<file path="src/rtl/disp_scan_ctrl.sv">
// Display stage behind the calculator core: shadow-captures the core's digit stream, commits it
// atomically on busy->ready, and scans 8 common-anode 7-segment digits with LZB and an "Err" screen.
module disp_scan_ctrl #(
    parameter int SCAN_DIV  = 1000,
    parameter int BLANK_CYC = 2,
    parameter int LZB       = 1
) (
    input  logic       clock,
    input  logic       reset,
    input  logic [1:0] status,
    input  logic [3:0] data,
    input  logic [3:0] pos,
    output logic [7:0] an,
    output logic [6:0] seg,
    output logic       dp,
    output logic       frame_done,
    output logic       upd
);

    localparam int PW = (SCAN_DIV > 1) ? $clog2(SCAN_DIV) : 1;
    localparam logic [PW-1:0] PRESC_LAST = PW'(SCAN_DIV - 1);
    localparam logic [PW-1:0] BLANK_END  = PW'(BLANK_CYC);

    localparam logic [1:0] ST_ERROR = 2'b00;
    localparam logic [1:0] ST_BUSY  = 2'b01;
    localparam logic [1:0] ST_READY = 2'b10;

    localparam logic [6:0] SEG_BLANK = 7'h7F;
    localparam logic [6:0] SEG_E     = 7'h06;
    localparam logic [6:0] SEG_R     = 7'h2F;
    localparam logic [6:0] SEG_DASH  = 7'h3F;

    function automatic logic [6:0] glyph(input logic [3:0] d);
        case (d)
            4'd0:    glyph = 7'h40;
            4'd1:    glyph = 7'h79;
            4'd2:    glyph = 7'h24;
            4'd3:    glyph = 7'h30;
            4'd4:    glyph = 7'h19;
            4'd5:    glyph = 7'h12;
            4'd6:    glyph = 7'h02;
            4'd7:    glyph = 7'h78;
            4'd8:    glyph = 7'h00;
            4'd9:    glyph = 7'h10;
            default: glyph = SEG_DASH;
        endcase
    endfunction

    logic [7:0][3:0] shadow_q, shadow_d;
    logic [7:0][3:0] bank_q, bank_d;
    logic            err_q, err_d;
    logic [1:0]      status_q;
    logic [PW-1:0]   presc_q, presc_d;
    logic [2:0]      idx_q, idx_d;
    logic [7:0]      an_q, an_d;
    logic [6:0]      seg_q, seg_d;
    logic            fd_q, fd_d;
    logic            upd_q, upd_d;

    logic            commit;
    logic            wrap;
    logic [7:0]      lit;
    logic [6:0]      digit_seg;

    assign commit = (status_q == ST_BUSY) && (status == ST_READY);

    // Commit and capture are mutually exclusive: a commit edge always has status == ready.
    always_comb begin
        shadow_d = shadow_q;
        bank_d   = bank_q;
        err_d    = err_q;
        upd_d    = 1'b0;
        if (commit) begin
            bank_d   = shadow_q;
            shadow_d = '0;
            upd_d    = 1'b1;
        end else if ((status == ST_BUSY) && !pos[3]) begin
            shadow_d[pos[2:0]] = data;
        end
        if (status == ST_ERROR) begin
            err_d = 1'b1;
        end
    end

    always_comb begin
        wrap    = (presc_q == PRESC_LAST);
        presc_d = wrap ? '0 : presc_q + 1'b1;
        idx_d   = wrap ? idx_q + 3'd1 : idx_q;
        fd_d    = wrap && (idx_q == 3'd7);
    end

    // A digit is lit when it or any digit above it is nonzero; digit 0 always shows.
    always_comb begin
        lit = '0;
        for (int i = 0; i < 8; i++) begin
            lit[i] = (i == 0) || (LZB == 0);
            for (int j = i; j < 8; j++) begin
                if (bank_q[j] != 4'd0) begin
                    lit[i] = 1'b1;
                end
            end
        end
    end

    always_comb begin
        digit_seg = SEG_BLANK;
        if (err_q) begin
            case (idx_q)
                3'd2:       digit_seg = SEG_E;
                3'd1, 3'd0: digit_seg = SEG_R;
                default:    digit_seg = SEG_BLANK;
            endcase
        end else if (lit[idx_q]) begin
            digit_seg = glyph(bank_q[idx_q]);
        end
    end

    // Anodes stay off for the first BLANK_CYC clocks of each slot so the previous digit cannot ghost.
    always_comb begin
        an_d  = 8'hFF;
        seg_d = SEG_BLANK;
        if (presc_q >= BLANK_END) begin
            an_d  = ~(8'd1 << idx_q);
            seg_d = digit_seg;
        end
    end

    always_ff @(posedge clock or posedge reset) begin
        if (reset) begin
            shadow_q <= '0;
            bank_q   <= '0;
            err_q    <= 1'b0;
            status_q <= ST_READY;
            presc_q  <= '0;
            idx_q    <= '0;
            an_q     <= 8'hFF;
            seg_q    <= SEG_BLANK;
            fd_q     <= 1'b0;
            upd_q    <= 1'b0;
        end else begin
            shadow_q <= shadow_d;
            bank_q   <= bank_d;
            err_q    <= err_d;
            status_q <= status;
            presc_q  <= presc_d;
            idx_q    <= idx_d;
            an_q     <= an_d;
            seg_q    <= seg_d;
            fd_q     <= fd_d;
            upd_q    <= upd_d;
        end
    end

    assign an         = an_q;
    assign seg        = seg_q;
    assign dp         = 1'b1;
    assign frame_done = fd_q;
    assign upd        = upd_q;

endmodule

</file>
<file path="config.mk">
export PLATFORM = asap7
export DESIGN_NAME = disp_scan_ctrl
export DESIGN_NICKNAME = d
export VERILOG_FILES = /design/src/rtl/disp_scan_ctrl.sv
export SDC_FILE = /design/constraint.sdc
export NUM_CORES = 1
export LEC_CHECK = 0
export BUFFER_PORTS_ARGS = -buffer_cell BUFx2_ASAP7_75t_R
export CORE_ASPECT_RATIO = 0.9
export CORE_UTILIZATION = 50
export CORNER = WC
export DETAILED_ROUTE_END_ITERATION = 16
export PLACE_DENSITY = 0.69
export SKIP_CTS_REPAIR_TIMING = 1
export SLEW_MARGIN = 25
export SYNTH_ARGS = -nofsm -noshare
export SYNTH_HDL_FRONTEND = slang
export SYNTH_SLANG_ARGS = --single-unit
</file>
<file path="constraint.sdc">
# times in ps, capacitances in fF
create_clock -name clock -period 920 [get_ports clock]
set_input_delay 230 -clock clock [delete_from_list [all_inputs] [get_ports clock]]
set_output_delay 230 -clock clock [all_outputs]
set_load 3 [all_outputs]
</file>
==> tab_implementation.tex <==
\begin{tabular}{lr}
\hline
Metric & Value \\
\hline
\multicolumn{2}{l}{\textbf{Placement}} \\
Final estimated routing congestion in global placement & 0.560 \\
Place WS & 358 ps \\
Post-DP Area & 76.4 sq um \\
Input/output buffers & 28 \\
Final HPWL from detailed placement & 861 um \\
\multicolumn{2}{l}{\textbf{Timing}} \\
Min setup slack post-route & 356 ps \\
Final count of hold timing violations & 0 \\
Setup Skew & 7.40 ps \\
Fin crit share & 0.613 \\
RSZ-0062 raised after global routing & false \\
Transition time at the pin with the least slew margin & 201 ps \\
Summed negative setup slack over all endpoints & 0 ps \\
Setup violations, final & 0 \\
Worst rel slew slack & 0.373 \\
Post-layout min period & 564 ps \\
Number of max-slew violations in the final report & 0 \\
F\_max & 1.77 GHz \\
\multicolumn{2}{l}{\textbf{Clocking}} \\
Cts bufs inserted & 9 \\
Clock root buffer master & BUFx4 \\
Clock Sinks & 97 \\
Register clock-pin slew on the reported worst setup and hold paths & 41 ps \\
CTS tree & built \\
Max H-tree Level & 3 \\
Clock network latency to the later pin of the worst-skew pair & 97 ps \\
Clock Path Buffers & 2 \\
\multicolumn{2}{l}{\textbf{Layout}} \\
P\&R area growth vs syn & 10.7\% \\
Fraction of layout cells with a size suffix above 1 & 0.287 \\
\# diodes & 0 \\
Fin area & 79.3 sq um \\
Final nets & 568 \\
Number of fill cells & 725 \\
Finished Core Util & 0.569 \\
\multicolumn{2}{l}{\textbf{Drt}} \\
Detailed router's first-iteration violation count & 87 \\
Wire length per cell & 1.81 um \\
Post-detailed-route count of antenna-violating nets & 0 \\
Total number of vias & 4270 \\
DRC viols & 0 \\
First-pass detailed-route iteration total & 3 \\
Total wirelength of the detailed-routed design & 1.16 mm \\
Via-to-Cell Ratio & 6.64 \\
\multicolumn{2}{l}{\textbf{Critical path}} \\
Critical path launch point type & flop \\
Delay of the slowest critical-path stage & 175 ps \\
Worst Path Buf+Inv & 1 \\
Worst Reg-to-Reg Cells & 7 \\
Data arrival at the endpoint of the critical path & 634 ps \\
Path length in cells of the critical path & 7 \\
Kind of cell with the highest combined delay on the critical path & compound AO/OA/AOI/OAI gates \\
Path type of the worst setup path & reg -> reg \\
CP Max Fanout & 15 \\
Element type at the critical path end & flop \\
Ordered cell list for the critical path & INVx2, AND2x2, OA211x2, AOI211x1, AO21x1, AND3x1, OR3x1 \\
Worst path required time & 990 ps \\
Slowest CP cell & DFFASRHQNx1 \\
\multicolumn{2}{l}{\textbf{Synth}} \\
Synthesized area per cell & 0.152 sq um \\
Proportion of synthesized chip area in sequential cells & 0.514 \\
Synthesized instance count & 470 \\
Number of storage elements in the synthesis netlist & 97 \\
Synth Warn \# & 1 \\
Cell area after synthesis & 71.6 sq um \\
Number of distinct library cells after synthesis & 33 \\
\multicolumn{2}{l}{\textbf{Worst hold path}} \\
Count of cells along the worst hold path & 1 \\
Worst hold-check path type & reg -> reg \\
\multicolumn{2}{l}{\textbf{Global route}} \\
Maximum number of pins on one net before global-route repair & 65 \\
Vias in the first global route & 3784 \\
Remaining global-route overflow & 0 \\
Global-route wire length before repair & 1.89 mm \\
Global-route total usage across every layer & 0.0763 \\
\multicolumn{2}{l}{\textbf{Die}} \\
Floorplan die area & 195 sq um \\
Row count & 41 \\
Chip height & 13.4 um \\
Number of placed I/O pins & 30 \\
Initial core utilization & 0.514 \\
Core ar. & 139 sq um \\
Width of the die & 14.6 um \\
\multicolumn{2}{l}{\textbf{Power and ir drop}} \\
Total Power & 0.216 mW \\
Pwr dens & 2730 nW/um\^{}2 \\
Worst VDD drop & 1.18 mV \\
Static leakage & 765 nW \\
\multicolumn{2}{l}{\textbf{Outcome}} \\
Outcome & finished clean \\
\multicolumn{2}{l}{\textbf{Job}} \\
Max cap viols & 0 \\
\hline
\end{tabular}
[power breakdown]
part           switching, mW  leakage [nW]  total [mW]  internal (mW)
logic                 0.0186           493      0.0417         0.0226
clock network         0.0331          36.9      0.0628         0.0297
registers             0.0136           235       0.112         0.0980
total                 0.0653           765       0.216          0.150
[stage by stage]
step,std cells,hold slack (ps)
detailed placement,625,84.4
floorplan,567,78.5
global route,643,87.2
global placement,623,85.5
finish,643,83.0
CTS,641,83.4
[cell families (layout without fill, tap and decap cells)]
kind of cell,after synthesis,count (layout),synth area share
compound gates,103,103,0.165
xor+xnor,9,9,0.0202
fa+ha+maj,1,1,0.00183
buf+inv,92,86,0.0876
flops,97,97,0.514
other cells,1,98,0.000611
simple gates,167,167,0.212
[layout make-up]
type / count / area, sq um / area share
Clock buffer: 13 / 1.74 / 0.0219
Tap cell: 82 / 2.39 / 0.0302
Clock inverter: 3 / 0.510 / 0.00644
Sequential cell: 97 / 36.8 / 0.464
Multi-Input combinational cell: 280 / 28.5 / 0.360
Timing Repair Buffer: 36 / 3.46 / 0.0436
Tie cell: 98 / 4.29 / 0.0541
Inverter: 34 / 1.62 / 0.0204
[cell usage in the layout, fill, tap and decap left out, types with 2 or more instances in the layout]
master	count
TIEHIx1	98
DFFASRHQNx1	97
NAND2x1	55
AND2x2	48
OA211x2	34
AOI21x1	34
BUFx2	31
INVx1	29
AO21x1	19
OR3x1	16
AND4x1	13
AND3x1	10
OR4x1	9
BUFx4	9
NOR2x1	7
OR2x2	5
XOR2x2	5
BUFx10	5
XNOR2x2	4
OAI21x1	4
INVx2	3
INVx4	3
AOI211x1	3
OA21x2	2
AND2x4	2
AO33x2	2
AOI22x1	2
BUFx16f	2
[worst paths after layout]
check	startpoint	end	slack [ps]
setup / recovery	idx_q[0]	seg[0]	356
hold / removal	bank_q[2]	bank_q[2]	83
setup reg to reg	idx_q[0]	seg[0]	356
hold reg to reg	bank_q[2]	bank_q[2]	83
max in group asynchronous	reset	bank_q[12]	564
min in group asynchronous	reset	shadow_q[19]	140
[Yosys cell counts, drive strengths merged]
| cell type | count | area [sq um] |
|---|---|---|
| AOI211 | 3 | 0.525 |
| NOR2 | 7 | 0.612 |
| MAJ | 1 | 0.131 |
| OA21 | 2 | 0.204 |
| DFFASRHQN | 97 | 36.8 |
| OA211 | 34 | 3.97 |
| XOR2 | 5 | 0.802 |
| AOI22 | 2 | 0.292 |
| AND4 | 13 | 1.33 |
| AO221 | 1 | 0.146 |
| AO21 | 19 | 1.66 |
| OR2 | 5 | 0.437 |
| AND2 | 50 | 4.49 |
| TIEHI | 1 | 0.0437 |
| BUF | 58 | 4.71 |
| OR3 | 16 | 1.40 |
| OR4 | 9 | 0.919 |
| AND5 | 1 | 0.117 |
| AOI21 | 34 | 3.97 |
| OAI21 | 4 | 0.467 |
| INV | 34 | 1.56 |
| NAND2 | 55 | 4.81 |
| AND3 | 10 | 0.875 |
| AO33 | 2 | 0.292 |
| NOR3 | 1 | 0.160 |
| XNOR2 | 4 | 0.642 |
| AO22 | 1 | 0.131 |
| OA22 | 1 | 0.146 |
[per-layer routing]
| metal | wire length (um) | share of wire | vias up | track usage |
|---|---|---|---|---|
| M6 | 0 | 0 | 0 | 0 |
| M3 | 551 | 0.47 | 220 | 0.140 |
| M1 | - | - | 1621 | - |
| M7 | 0 | 0 | - | 0 |
| M5 | 21 | 0.018 | 0 | 0.0238 |
| M2 | 482 | 0.41 | 2412 | 0.194 |
| M4 | 107 | 0.092 | 17 | 0.0211 |
[state kept, by name, indices dropped and copies added (netlist names), 2 cells and up]
register  flops
an            8
bank_q       32
idx_q         3
presc_q      10
seg           7
shadow_q     32
status_q      2
No activity file was read; power rests on OpenSTA's default activity.
